File: src/rtl/dp.sv
// Booth multiplier datapath: A/Q/Q-1/M registers, iteration counter and a
// registered result port, all driven by the control unit's 8-bit control word.
module dp #(
  parameter int WIDTH = 8
) (
  input  logic             clk,
  input  logic             rst_n,
  input  logic [7:0]       c,
  input  logic [WIDTH-1:0] inbus,
  output logic             q0,
  output logic             qm,
  output logic             count,
  output logic [WIDTH-1:0] outbus
);

  localparam int CW = $clog2(WIDTH);
  localparam logic [CW-1:0] CNT_LAST = CW'(WIDTH - 1);

  localparam int B_LOAD_M = 0;
  localparam int B_LOAD_Q = 1;
  localparam int B_ARITH  = 2;
  localparam int B_SUB    = 3;
  localparam int B_SHIFT  = 4;
  localparam int B_INC    = 5;
  localparam int B_OUT_A  = 6;
  localparam int B_OUT_Q  = 7;

  // A carries one extra sign bit so that subtracting M = -2^(WIDTH-1) cannot overflow.
  logic [WIDTH:0]   a_q, a_d;
  logic [WIDTH-1:0] q_q, q_d;
  logic [WIDTH-1:0] m_q, m_d;
  logic             qm_q, qm_d;
  logic [CW-1:0]    cnt_q, cnt_d;
  logic [WIDTH-1:0] out_q, out_d;
  logic [WIDTH:0]   m_ext;

  assign m_ext = {m_q[WIDTH-1], m_q};

  always_comb begin
    a_d   = a_q;
    q_d   = q_q;
    m_d   = m_q;
    qm_d  = qm_q;
    cnt_d = cnt_q;
    out_d = out_q;

    // Register group: only the highest-priority set bit acts.
    if (c[B_LOAD_M]) begin
      m_d  = inbus;
      a_d  = '0;
      qm_d = 1'b0;
    end else if (c[B_LOAD_Q]) begin
      q_d = inbus;
    end else if (c[B_ARITH]) begin
      a_d = c[B_SUB] ? (a_q - m_ext) : (a_q + m_ext);
    end else if (c[B_SHIFT]) begin
      {a_d, q_d, qm_d} = {a_q[WIDTH], a_q, q_q};
    end

    if (c[B_LOAD_M]) begin
      cnt_d = '0;
    end else if (c[B_INC]) begin
      cnt_d = cnt_q + CW'(1);
    end

    // Output load samples the pre-update A/Q.
    if (c[B_OUT_A]) begin
      out_d = a_q[WIDTH-1:0];
    end else if (c[B_OUT_Q]) begin
      out_d = q_q;
    end
  end

  always_ff @(posedge clk or negedge rst_n) begin
    if (!rst_n) begin
      a_q   <= '0;
      q_q   <= '0;
      m_q   <= '0;
      qm_q  <= 1'b0;
      cnt_q <= '0;
      out_q <= '0;
    end else begin
      a_q   <= a_d;
      q_q   <= q_d;
      m_q   <= m_d;
      qm_q  <= qm_d;
      cnt_q <= cnt_d;
      out_q <= out_d;
    end
  end

  assign q0     = q_q[0];
  assign qm     = qm_q;
  assign count  = (cnt_q == CNT_LAST);
  assign outbus = out_q;

endmodule
File: config.mk
export PLATFORM = asap7
export DESIGN_NAME = dp
export DESIGN_NICKNAME = d
export VERILOG_FILES = /design/src/rtl/dp.sv
export SDC_FILE = /design/constraint.sdc
export NUM_CORES = 1
export LEC_CHECK = 0
export ABC_AREA = 1
export BUFFER_PORTS_ARGS = -buffer_cell BUFx2_ASAP7_75t_R
export CORE_ASPECT_RATIO = 0.5
export CORE_UTILIZATION = 45
export CORNER = BC
export CTS_CLUSTER_DIAMETER = 30
export DETAILED_ROUTE_END_ITERATION = 8
export PLACE_DENSITY = 0.65
export SLEW_MARGIN = 25
export SYNTH_ARGS = -nofsm -noshare
export SYNTH_HDL_FRONTEND = slang
export SYNTH_SLANG_ARGS = --single-unit
File: constraint.sdc
# times in ps, capacitances in fF
create_clock -name clk -period 370 [get_ports clk]
set_clock_uncertainty 15 [all_clocks]
set_input_delay 37 -clock clk [delete_from_list [all_inputs] [get_ports clk]]
set_output_delay 37 -clock clk [all_outputs]
set_load 2 [all_outputs]
Word level (Yosys, flattened, before mapping)
Cells that the tools add are included.
{"block": "totals", "reg_bits": 37, "input_bits": 18, "output_inout_bits": 11, "elab_cells": 41}
{"block": "classes", "n_addsub": 3, "n_eq_ne": 4, "muxes": 16, "bitwise_logic": 1, "reduce_logical": 10}
{"operator": "$mux W8", "count": 6}
{"operator": "$mux W9", "count": 4}
{"operator": "$reduce_bool A2 Y1", "count": 5}
{"operator": "$add A9 B9 Y9", "count": 1}
{"operator": "$sub A9 B9 Y9", "count": 1}
{"operator": "$mux W3", "count": 2}
{"operator": "$ne A2 B2 Y1 const B", "count": 3}
{"operator": "$reduce_and A3 Y1", "count": 2}
{"operator": "$mux W1", "count": 4}
{"operator": "$reduce_and A2 Y1", "count": 2}
{"operator": "$add A3 B1 Y3 const B", "count": 1}
{"operator": "$eq A3 B3 Y1 const B", "count": 1}
{"operator": "$reduce_bool A3 Y1", "count": 1}
{"operator": "$not A1 Y1", "count": 1}

Logic depth before layout (Yosys ltp)
Gate-level depths: netlist (run 1).
{"block": "logic_depth", "depth_word": 5, "mapped_depth": 14, "mapped_depth_nobuf": 13}

Worst setup path after synthesis (run 1)
No wires, ideal clock.
{"block": "synth_path", "path_kind": "flip-flop to flip-flop", "start": "register m_q[0]", "end": "register a_q[7]", "setup_ps": 14.9, "t_arrival_ps": 246.3, "required_time_ps": 340.1, "slack_ps": 93.8, "stages_incl_launch_ff": 14, "n_path_buf": 1, "synth_period_minus_slack_ps": 276.2, "path_cell_list": "DFFASRHQNx1 BUFx6f AOI21x1 OA21x2 AO21x1 FAx1 FAx1 AOI21x1 OAI21x1 OAI21x1 NAND2x1 OR2x2 NAND2x1 AOI21x1"}
{"block": "synth_between", "elab_chain_cells": 5, "elab_cells_between_ends": 6, "classes_between": "add/sub (2); mux (4)"}
{"element": "start, declared", "line": "31", "rtl": "logic [WIDTH-1:0] m_q, m_d;"}
{"element": "start signal, assigned", "line": "85", "rtl": "m_q <= m_d;"}
{"element": "$add A9 B9 Y9 or $sub A9 B9 Y9 (tied branches)", "line": "55", "rtl": "a_d = c[B_SUB] ? (a_q - m_ext) : (a_q + m_ext);"}
{"element": "$mux W9 (*)", "line": "55"}
{"element": "$mux W9 (*)", "line": "54", "rtl": "end else if (c[B_ARITH]) begin"}
{"element": "$mux W9 (*)", "line": "52", "rtl": "end else if (c[B_LOAD_Q]) begin"}
{"element": "$mux W9 (*)", "line": "48", "rtl": "if (c[B_LOAD_M]) begin"}
{"element": "end signal, assigned", "line": "76", "rtl": "a_q <= '0;"}
{"element": "end signal, assigned", "line": "83", "rtl": "a_q <= a_d;"}
{"element": "end, declared", "line": "29", "rtl": "logic [WIDTH:0] a_q, a_d;"}
Every way passes the cells marked *; elsewhere a longest branch is shown, timed or not. The select of a mux whose other input is x is not followed.
A chain may end at the register's enable or synchronous reset.

Worst setup path after layout (run 1)
Same ends and word-level chain as after synthesis.

==> results of run 1 <==
==> sequential cells by signal, indices dropped and copies added, names as in the netlist <==
| signal | cells |
|---|---|
| q_q | 8 |
| m_q | 8 |
| qm | 1 |
| cnt_q | 3 |
| a_q | 9 |
| outbus | 8 |
==> layer usage <==
metal / vias up / track usage [%]
M1: 1064 / -
M2: 1506 / 18.1
M3: 120 / 13.6
M4: 27 / 2.42
M5: 0 / 2.55
M6: 0 / 0
M7: - / 0
==> final timing paths <==
check / from / slack (ps) / cells after the start / endpoint
worst max register to register: m_q[0] / 63 / 12 / a_q[7]
max in group asynchronous: rst_n / 301 / 2 / outbus[6]
worst min register to register: cnt_q[1] / 30 / 1 / cnt_q[1]
worst max-delay path: m_q[0] / 63 / 12 / a_q[7]
worst min-delay path: inbus[4] / 2 / 3 / m_q[4]
min in group asynchronous: rst_n / 5 / 2 / a_q[4]
==> layout by cell type (no fill, tap or decap), drive strengths merged, types with 2 or more instances in the layout <==
master and n:
AO21 38, AO22 3, NAND3 4, BUF 44, INV 53, OAI21 21
AO221 8, DFFASRHQN 37, AND2 13, OA21 7, FA 2, AOI21 20
NAND2 21, NOR2 49, TIEHI 37, XOR2 5, XNOR2 2
==> critical path, cell delays in order (launching register included) <==
cell and delay [ps]:
DFFASRHQNx1 70, AOI21x1 16, OA21x2 17, AO21x1 20, FAx1 36, FAx1 31
AOI21x1 21, OAI21x1 16, OAI21x1 13, NAND2x1 10, AOI21x1 11, NAND2x1 9
AOI21x1 9
==> what timing repair did <==
item                                   in CTS  in global routing
endpoints found under the hold margin      15                  1
resized for setup                           0                  0
hold buffers                                9                  1
==> report_power, final <==
group          leakage [nW]  internal, W  switching, W
logic                  15.4    0.0000863      0.000120
clock network         0.772    0.0000551     0.0000596
registers              4.14     0.000147     0.0000308
==> cells by family (layout without fill, tap and decap cells) <==
| family | Yosys count | count (layout) |
|---|---|---|
| other | 1 | 37 |
| buffers and inverters | 66 | 97 |
| AOI/OAI and AO/OA | 102 | 102 |
| DFF | 37 | 37 |
| and+or+nand+nor | 89 | 89 |
| xor gates and xnor gates | 7 | 7 |
| adders and majority gates | 2 | 2 |
==> through the flow <==
stage	total power, W	utilization, %
final	0.000499	52.2
after global routing	0.000517	52.2
after CTS	0.000501	52.1
after detailed placement	0.000385	50.2
after global placement	0.000383	50.2
after floorplan	0.000357	-
==> layout make-up <==
cell class | instances | area, µm²
tie cells | 37 | 1.62
flip-flops and latches | 37 | 14.0
repair buffers | 38 | 2.77
well taps | 48 | 1.40
fillers | 463 | 40.6
inverters | 51 | 2.29
multi-input cells | 200 | 21.3
clock inverters | 2 | 0.204
clock buffers | 6 | 0.744
==> impl_metrics.toml, run 1 <==
[run_status]
outcome = "complete, no violations"

[timing]
hold_slack_ps = 1.90
setup_tns_ps = 0
period_share_pct = 82.8
setup_viol = 0
finalWorstSetupSlack_ps = 63.5
maxSlewHeadroom_pct = 58.2
hold_viol = 0
max_freq_mhz = 3260
slew_viol_final = 0
rsz0062_at_grt = "false"
worstMarginPinSlew_ps = 134
fin_crit_ps = 307

[global_route]
grt_pass1_wl_um = 1240
grt_use_total_pct = 7.49
first_global_vias = 2579
grt_overflow = 0
grt_max_degree = 38

[route]
ant_nets = 0
drt_iter0_drc = 67
wl_um = 747
m3WireLength_um = 342
dr_wl_m4_um = 48
vias = 2717
wl_per_cell_um = 1.78
via_per_inst = 6.48
wl_m2_um = 328
highest_layer = "M5"
drt_first_pass_iters = 4
drc = 0

[worst_hold_path]
worstHoldPathType = "primary input to flop"

[synthesis]
syn-instance-count = 304
ys.flop_type = "DFFASRHQNx1"
synthSimpleGateAreaFrac_pct = 22.2
synthesis.area_um2 = 39.1
synth_compound_area_share_pct = 28.4
synth_xor_area_share_pct = 2.95
ys_warn_count = 1
synth_cell_type_count = 29
postSynthAreaPerCell_um2 = 0.129
ys_ff_latch = 37
async_reset_ff_share_pct = 100
yosysSeqAreaShare_pct = 35.9
yosysMostFrequentCell = "INVx1"
yosys.area_share.adder_pct = 1.04
netlist.area_leader.share_pct = 35.9
synth_comb_area_leader = "compound AO/OA/AOI/OAI gates"
synth_area_leaders = "DFFASRHQNx1, NOR2x1, AO21x1"
yosys-top-cells-count = "INVx1, NOR2x1, AO21x1, DFFASRHQNx1, OAI21x1"
synth_area_leader_cell = "DFFASRHQNx1"

[placement]
dp_cells = 401
dpl_cell_area_um2 = 42.7
io_buffer_count = 28
dpl.hpwl_um = 575
dp_slack_ps = 65.5
gp_congestion = 0.559

[layout]
final_net_count = 390
area_growth_pct = 13.6
stdcell_area_um2 = 44.4
diodes = 0
drive_above_1_share_pct = 22.9
instances_no_fill = 419

[power_and_ir_drop]
power_density_nw_per_um2 = 11200
vdd_drop_max_mv = 2.65
p_leak_nw = 20.3

[critical_path]
crit_fanout = 8
crit_path_end_kind = "flop"
critical_path_required_ps = 387
start_kind = "flop"
criticalPathCategory = "flop to flop"
arrival_ps = 323

[floorplanning]
die_w_um = 15.2
core-area_um2 = 85.0
placementRows = 24
ios = 29
die_height_um = 8.59
start_util_pct = 46.0
die-area_um2 = 130

[clock_network]
cts_tree = "done"
cts_buffers = 5
clkTransAtPathRegs_ps = 20
htree_levels = 2
cts.sinks = 37
clk_latency_ps = 43
postCtsSetupBuffers = 0
clock_path_buffers = 2
clock-root-buffer = "BUFx4"

[flow_run]
drv_cap = 0
Power figures use the tool's default switching activity.
==> inputs of run 2 (changes only) <==
Settings changed: PLACE_DENSITY 0.65 to 0.68.
Clock period 370 ps to 260 ps, I/O delays scaled along.
==> run 2 against run 1 <==
Compared with the run above: the run now ends with setup timing unresolved; flip-flop and latch count did not move; sequential power rose by 38%; highest routed layer is now M6; clock power is 19% higher; die area unchanged; clock-buffer cell count did not move; power is 44% higher; global-route usage up 0.42 points; first-iteration DRC count is 1.5% higher; register-to-register slack got worse by 76 ps.
==> impl_metrics.toml, run 2 (same netlist as run 1, synthesis figures left out) <==
[critical_path]
crit_chain = "AOI21x1 -> OA21x2 -> AO21x1 -> FAx1 -> BUFx3 -> NAND2x1 -> AOI21x1 -> AOI21x1 -> NOR2x1 -> OAI21x1 -> OAI21x1 -> AOI21x1 -> OAI21x1 -> NAND2x1"
criticalPathCategory = "flop to flop"
crit_path_end_kind = "flop"
rr_worst_depth = 14
critical_path_required_ps = 276
rr_endpoint = "a_q[8]"
crit_path_frequent_cell = "AOI21x1"
r2r_slack_ps = -13
r2r_start = "m_q[0]"
arrival_ps = 289
crit_fanout = 4
cp_slowest_cell = "DFFASRHQNx1"
cpPeakStageDelay_ps = 53
start_kind = "flop"

[timing]
fin_crit_ps = 273
worstMarginPinSlew_ps = 128
rsz0062_at_grt = "true"
hold_viol = 0
max_freq_mhz = 3670
slew_viol_final = 0
period_share_pct = 105
finalWorstSetupSlack_ps = -12.6
setup_viol = 5
setup_tns_ps = -37.6
maxSlewHeadroom_pct = 60.0

[floorplanning]
core-area_um2 = 85.0
start_util_pct = 46.0
die_w_um = 15.2
die_height_um = 8.59
die-area_um2 = 130
placementRows = 24
ios = 29

[power_and_ir_drop]
p_seq_share_pct = 34.1
intPower_w = 0.000416
swShare_pct = 42.3
power.switching_w = 0.000305
power_frac_clock_pct = 19.0
power_density_nw_per_um2 = 15300
vdd_drop_max_mv = 3.11
comb_power_share_pct = 46.9
power.total_w = 0.000720
p_leak_nw = 22.3

[clock_network]
clk_latency_ps = 43
htree_levels = 2
cts.sinks = 37
cts_buffers = 5
clkTransAtPathRegs_ps = 18
cts_tree = "done"
clock_path_buffers = 2
clock-root-buffer = "BUFx4"

[global_route]
grt_max_degree = 38
grt_pass1_wl_um = 1320
grt_overflow = 0
grt_use_total_pct = 7.91
first_global_vias = 2822

[layout]
area_growth_pct = 20.7
multi_input_area_um2 = 21.3
regArea_um2 = 14.0
drive_above_1_share_pct = 29.7
largest_register_ffs = 9
largest-register = "a_q"
fillers = 460
final_net_count = 426
stdcell_area_um2 = 47.2
diodes = 0
layout_common_cells = "BUFx2, INVx1, NOR2x1"
final_common_cell = "BUFx2"

[route]
wl_per_cell_um = 1.74
drc = 0
drt_iter0_drc = 68
via_per_inst = 6.46
ant_nets = 0
drt_first_pass_iters = 4
wl_um = 792
vias = 2940

[worst_hold_path]
whs_path_depth = 4
worstHoldEndpoint = "cnt_q[0]"
hold_start = "c[5]"
worstHoldPathType = "primary input to flop"

[flow_run]
drv_cap = 0

[placement]
dpl_cell_area_um2 = 44.2
gp_congestion = 0.556
io_buffer_count = 28
dpl.hpwl_um = 596

[run_status]
outcome = "complete, but fails checks"
violations = "setup timing"
==> run 2: cell count changes in the layout (fill, tap and decap cells not counted), sizes merged <==
| cell | change |
|---|---|
| BUF | +36 |
==> run 2: repair_timing <==
| action | in CTS | in global routing |
|---|---|---|
| endpoints found under the hold margin | 57 | 0 |
| resized for setup | 0 | 0 |
| setup buffers | 4 | 2 |
| hold buffers | 23 | 0 |
| cloned | 0 | 0 |
| setup endpoints to repair | 4 | 5 |
| pin swaps | 12 | 9 |
==> run 2: critical path: cells and delay by family, from the launching register on <==
kind,cells,cell delay (ps)
flops,1,53
compound gates,9,117
simple gates,3,29
fa+ha+maj,1,22
buf+inv,1,22
==> run 2: power groups by stage <==
stage	Sequential [W]	Clock, W	Combinational [W]
after CTS	0.000246	0.000140	0.000333
after global routing	0.000248	0.000146	0.000354
after global placement	0.000250	0	0.000314
after floorplan	0.000240	0	0.000267
final	0.000245	0.000137	0.000338
after detailed placement	0.000250	0	0.000318
==> run 2: how the worst max path moves through the flow <==
| stage | from | end | slack (ps) | cells past startpoint |
|---|---|---|---|---|
| after floorplan | m_q[0] | a_q[7] | -16 | 13 |
| after global placement | m_q[1] | a_q[7] | -12 | 12 |
| after detailed placement | m_q[1] | a_q[7] | -17 | 12 |
| after CTS | m_q[0] | a_q[8] | -11 | 14 |
| after global routing | m_q[0] | a_q[8] | -20 | 14 |
| final | m_q[0] | a_q[8] | -13 | 14 |
==> run 2: layout make-up <==
cell class              instances  share of cell area, %
multi-input cells             200                   45.2
flip-flops and latches         37                   29.7
repair buffers                 74                   12.2
inverters                      51                   4.85
tie cells                      37                   3.43
well taps                      48                   2.97
clock buffers                   6                   1.24
clock inverters                 2                  0.371
==> run 2: routing by layer <==
| metal | vias up | global-route usage (%) | wire length [µm] |
|---|---|---|---|
| M4 | 32 | 1.99 | 55 |
| M3 | 150 | 14.8 | 381 |
| M2 | 1621 | 18.8 | 320 |
| M1 | 1134 | - | - |
| M7 | - | 0 | 0 |
| M5 | 3 | 3.00 | 30 |
| M6 | 0 | 0 | 4 |
==> run 2: per-stage QoR <==
step / util [%] / cells / setup slack [ps] / hold WS, ps
finish: 55.5 / 455 / -12.6 / 2.23
floorplan: - / 340 / -16.2 / -5.90
CTS: 55.2 / 453 / -10.5 / 1.23
global placement: 52.0 / 418 / -12.2 / 26.6
global route: 55.5 / 455 / -20.3 / 0.707
detailed placement: 52.0 / 418 / -17.0 / 26.5
==> inputs of run 3 (changes only) <==
Settings changed: ABC_AREA 1 to 0, MAX_ROUTING_LAYER from default to M5.
==> run 3 against run 2 <==
Compared with the run above: the flow finishes with violations (hold timing, setup timing); global-route usage rose by 2.6 points; combinational power rose by 12%; sequential power rose by 8%; power rose by 12%; clock power rose by 18%; sequential share of layout area rose by 0.46 points.
==> impl_metrics.toml, run 3 <==
[clock_network]
clk_latency_ps = 43
cts_buffers = 5
clock-root-buffer = "BUFx4"
clock_path_buffers = 2
cts.sinks = 37
htree_levels = 2
cts_tree = "done"
clkTransAtPathRegs_ps = 19

[placement]
dp_slack_ps = -32.5
dpl_cell_area_um2 = 43.9
io_buffer_count = 28
dpl.hpwl_um = 601
gp_congestion = 0.572

[layout]
final_common_cell = "BUFx2"
drive_above_1_share_pct = 43.1
fillers = 412
area_growth_pct = 21.1
diodes = 0
largest-register = "a_q"
layout_common_cells = "BUFx2, DFFASRHQNx1, TIEHIx1"
stdcell_area_um2 = 46.4
final_net_count = 395
largest_register_ffs = 9

[power_and_ir_drop]
swShare_pct = 37.4
vdd_drop_max_mv = 6.29
power_frac_clock_pct = 20.0
comb_power_share_pct = 47.2
power.switching_w = 0.000301
intPower_w = 0.000505
p_seq_share_pct = 32.8
power_density_nw_per_um2 = 17400
p_leak_nw = 24.4

[synthesis]
syn-instance-count = 277
synth_area_leaders = "DFFASRHQNx1, OA211x2, AO21x1"
yosys-top-cells-count = "DFFASRHQNx1, INVx1, AO21x1, NAND2x1, OA211x2"
ys.flop_type = "DFFASRHQNx1"
postSynthAreaPerCell_um2 = 0.138
netlist.area_leader.share_pct = 36.6
async_reset_ff_share_pct = 100
yosysSeqAreaShare_pct = 36.6
synthesis.area_um2 = 38.3
ys_ff_latch = 37
synth_cell_type_count = 40
yosysMostFrequentCell = "DFFASRHQNx1"
synth_area_leader_cell = "DFFASRHQNx1"
ys_warn_count = 1

[critical_path]
arrival_ps = 306
critPathBufInv = 0
cp_slowest_cell = "DFFASRHQNx1"
criticalPathCategory = "flop to flop"
start_kind = "flop"
rr_endpoint = "a_q[7]"
r2r_start = "m_q[0]"
crit_fanout = 4
critical_path_required_ps = 274
rr_worst_depth = 9
r2r_slack_ps = -31
cpPeakStageDelay_ps = 50
critPathTopFamily = "adder cells"
crit_path_end_kind = "flop"
crit_path_frequent_cell = "FAx1"
crit_chain = "NOR2x1 -> XNOR2x2 -> FAx1 -> FAx1 -> MAJx2 -> OA211x2 -> OR5x1 -> NAND3x1 -> AND3x2"

[global_route]
grt_max_degree = 38
first_global_vias = 2713
grt_use_total_pct = 10.6
grt_overflow = 0
grt_pass1_wl_um = 1300

[floorplanning]
ios = 29
die_height_um = 8.53
die-area_um2 = 128
die_w_um = 15.1
core-area_um2 = 80.8
start_util_pct = 47.4
placementRows = 23

[route]
wl_per_cell_um = 1.91
ant_nets = 0
via_per_inst = 6.89
drt_first_pass_iters = 3
drc = 0
wl_um = 804
vias = 2908
drt_iter0_drc = 87

[timing]
max_freq_mhz = 3430
hold_slack_ps = -0.362
hold_viol = 1
worstMarginPinSlew_ps = 126
setup_viol = 6
slew_viol_final = 0
finalWorstSetupSlack_ps = -31.5
fin_crit_ps = 291
maxSlewHeadroom_pct = 60.7
period_share_pct = 112
rsz0062_at_grt = "true"

[run_status]
violations = "hold timing, setup timing"
outcome = "complete, but fails checks"

[worst_hold_path]
worstHoldPathType = "primary input to async pin"

[flow_run]
drv_cap = 0
-- run 3: kinds of logic after synthesis --
family                   after synthesis  share of synthesized area [%]
AO/OA/AOI/OAI                         85                           25.9
AND/OR/NAND/NOR                       84                           21.2
buffers and inverters                 50                           7.60
flip-flops                            37                           36.6
XOR/XNOR                              16                           6.81
adder cells (fa/ha/maj)                4                           1.75
other                                  1                          0.114
-- run 3: cell type report --
cell class	instances	area [µm²]	area share (%)
inverter	33	1.47	3.17
clock buffer	6	0.744	1.60
multi-input combinational	189	21.4	46.1
tie	37	1.62	3.49
clock inverter	2	0.190	0.408
sequential	37	14.0	30.2
timing repair buffer	72	5.63	12.1
tap	46	1.34	2.89
-- run 3: routing by layer --
metal	up-vias	track usage [%]	routed length (µm)
M7	-	-	0
M3	187	16.6	391
M1	1100	-	-
M6	0	-	0
M2	1592	18.5	317
M5	0	2.26	27
M4	29	2.08	68
-- run 3: per-stage QoR --
stage / setup TNS [ps] / utilization, % / std cells / power (W)
2_1_floorplan: -121 / - / 313 / 0.000565
3_3_place_gp: -63.8 / 54.4 / 394 / 0.000634
3_5_place_dp: -80.4 / 54.4 / 394 / 0.000638
4_1_cts: -67.9 / 57.5 / 422 / 0.000807
5_1_grt: -114 / 57.5 / 422 / 0.000831
6_report: -72.0 / 57.5 / 422 / 0.000806
-- run 3: worst max path at each step --
stage           start     end  cells after the start
2_1_floorplan  m_q[0]  a_q[7]                      9
3_3_place_gp   m_q[0]  a_q[7]                      9
3_5_place_dp   m_q[0]  a_q[7]                      9
4_1_cts        m_q[0]  a_q[7]                      9
5_1_grt        m_q[0]  a_q[7]                      9
6_report       m_q[0]  a_q[7]                      9
-- run 3: worst reg2reg max path, stage delays in order (launching register included) --
cell and delay, ps:
DFFASRHQNx1 50, NOR2x1 12, XNOR2x2 27, FAx1 25, FAx1 27, MAJx2 29, OA211x2 27, OR5x1 34
NAND3x1 11, AND3x2 21
-- run 3: what timing repair did --
| action | in CTS | in global routing |
|---|---|---|
| setup buffers | 2 | 0 |
| setup endpoints to repair | 6 | 6 |
| hold endpoints to repair | 62 | 0 |
| gates resized for setup | 2 | 0 |
| hold buffers | 18 | 0 |
| pin swaps | 14 | 6 |
-- run 3: power by group through the flow --
stage | registers, W | logic [W] | clock network, W
after floorplan | 0.000250 | 0.000315 | 0
after global placement | 0.000268 | 0.000367 | 0
after detailed placement | 0.000269 | 0.000370 | 0
after CTS | 0.000264 | 0.000379 | 0.000163
after global routing | 0.000267 | 0.000395 | 0.000169
final | 0.000264 | 0.000380 | 0.000161
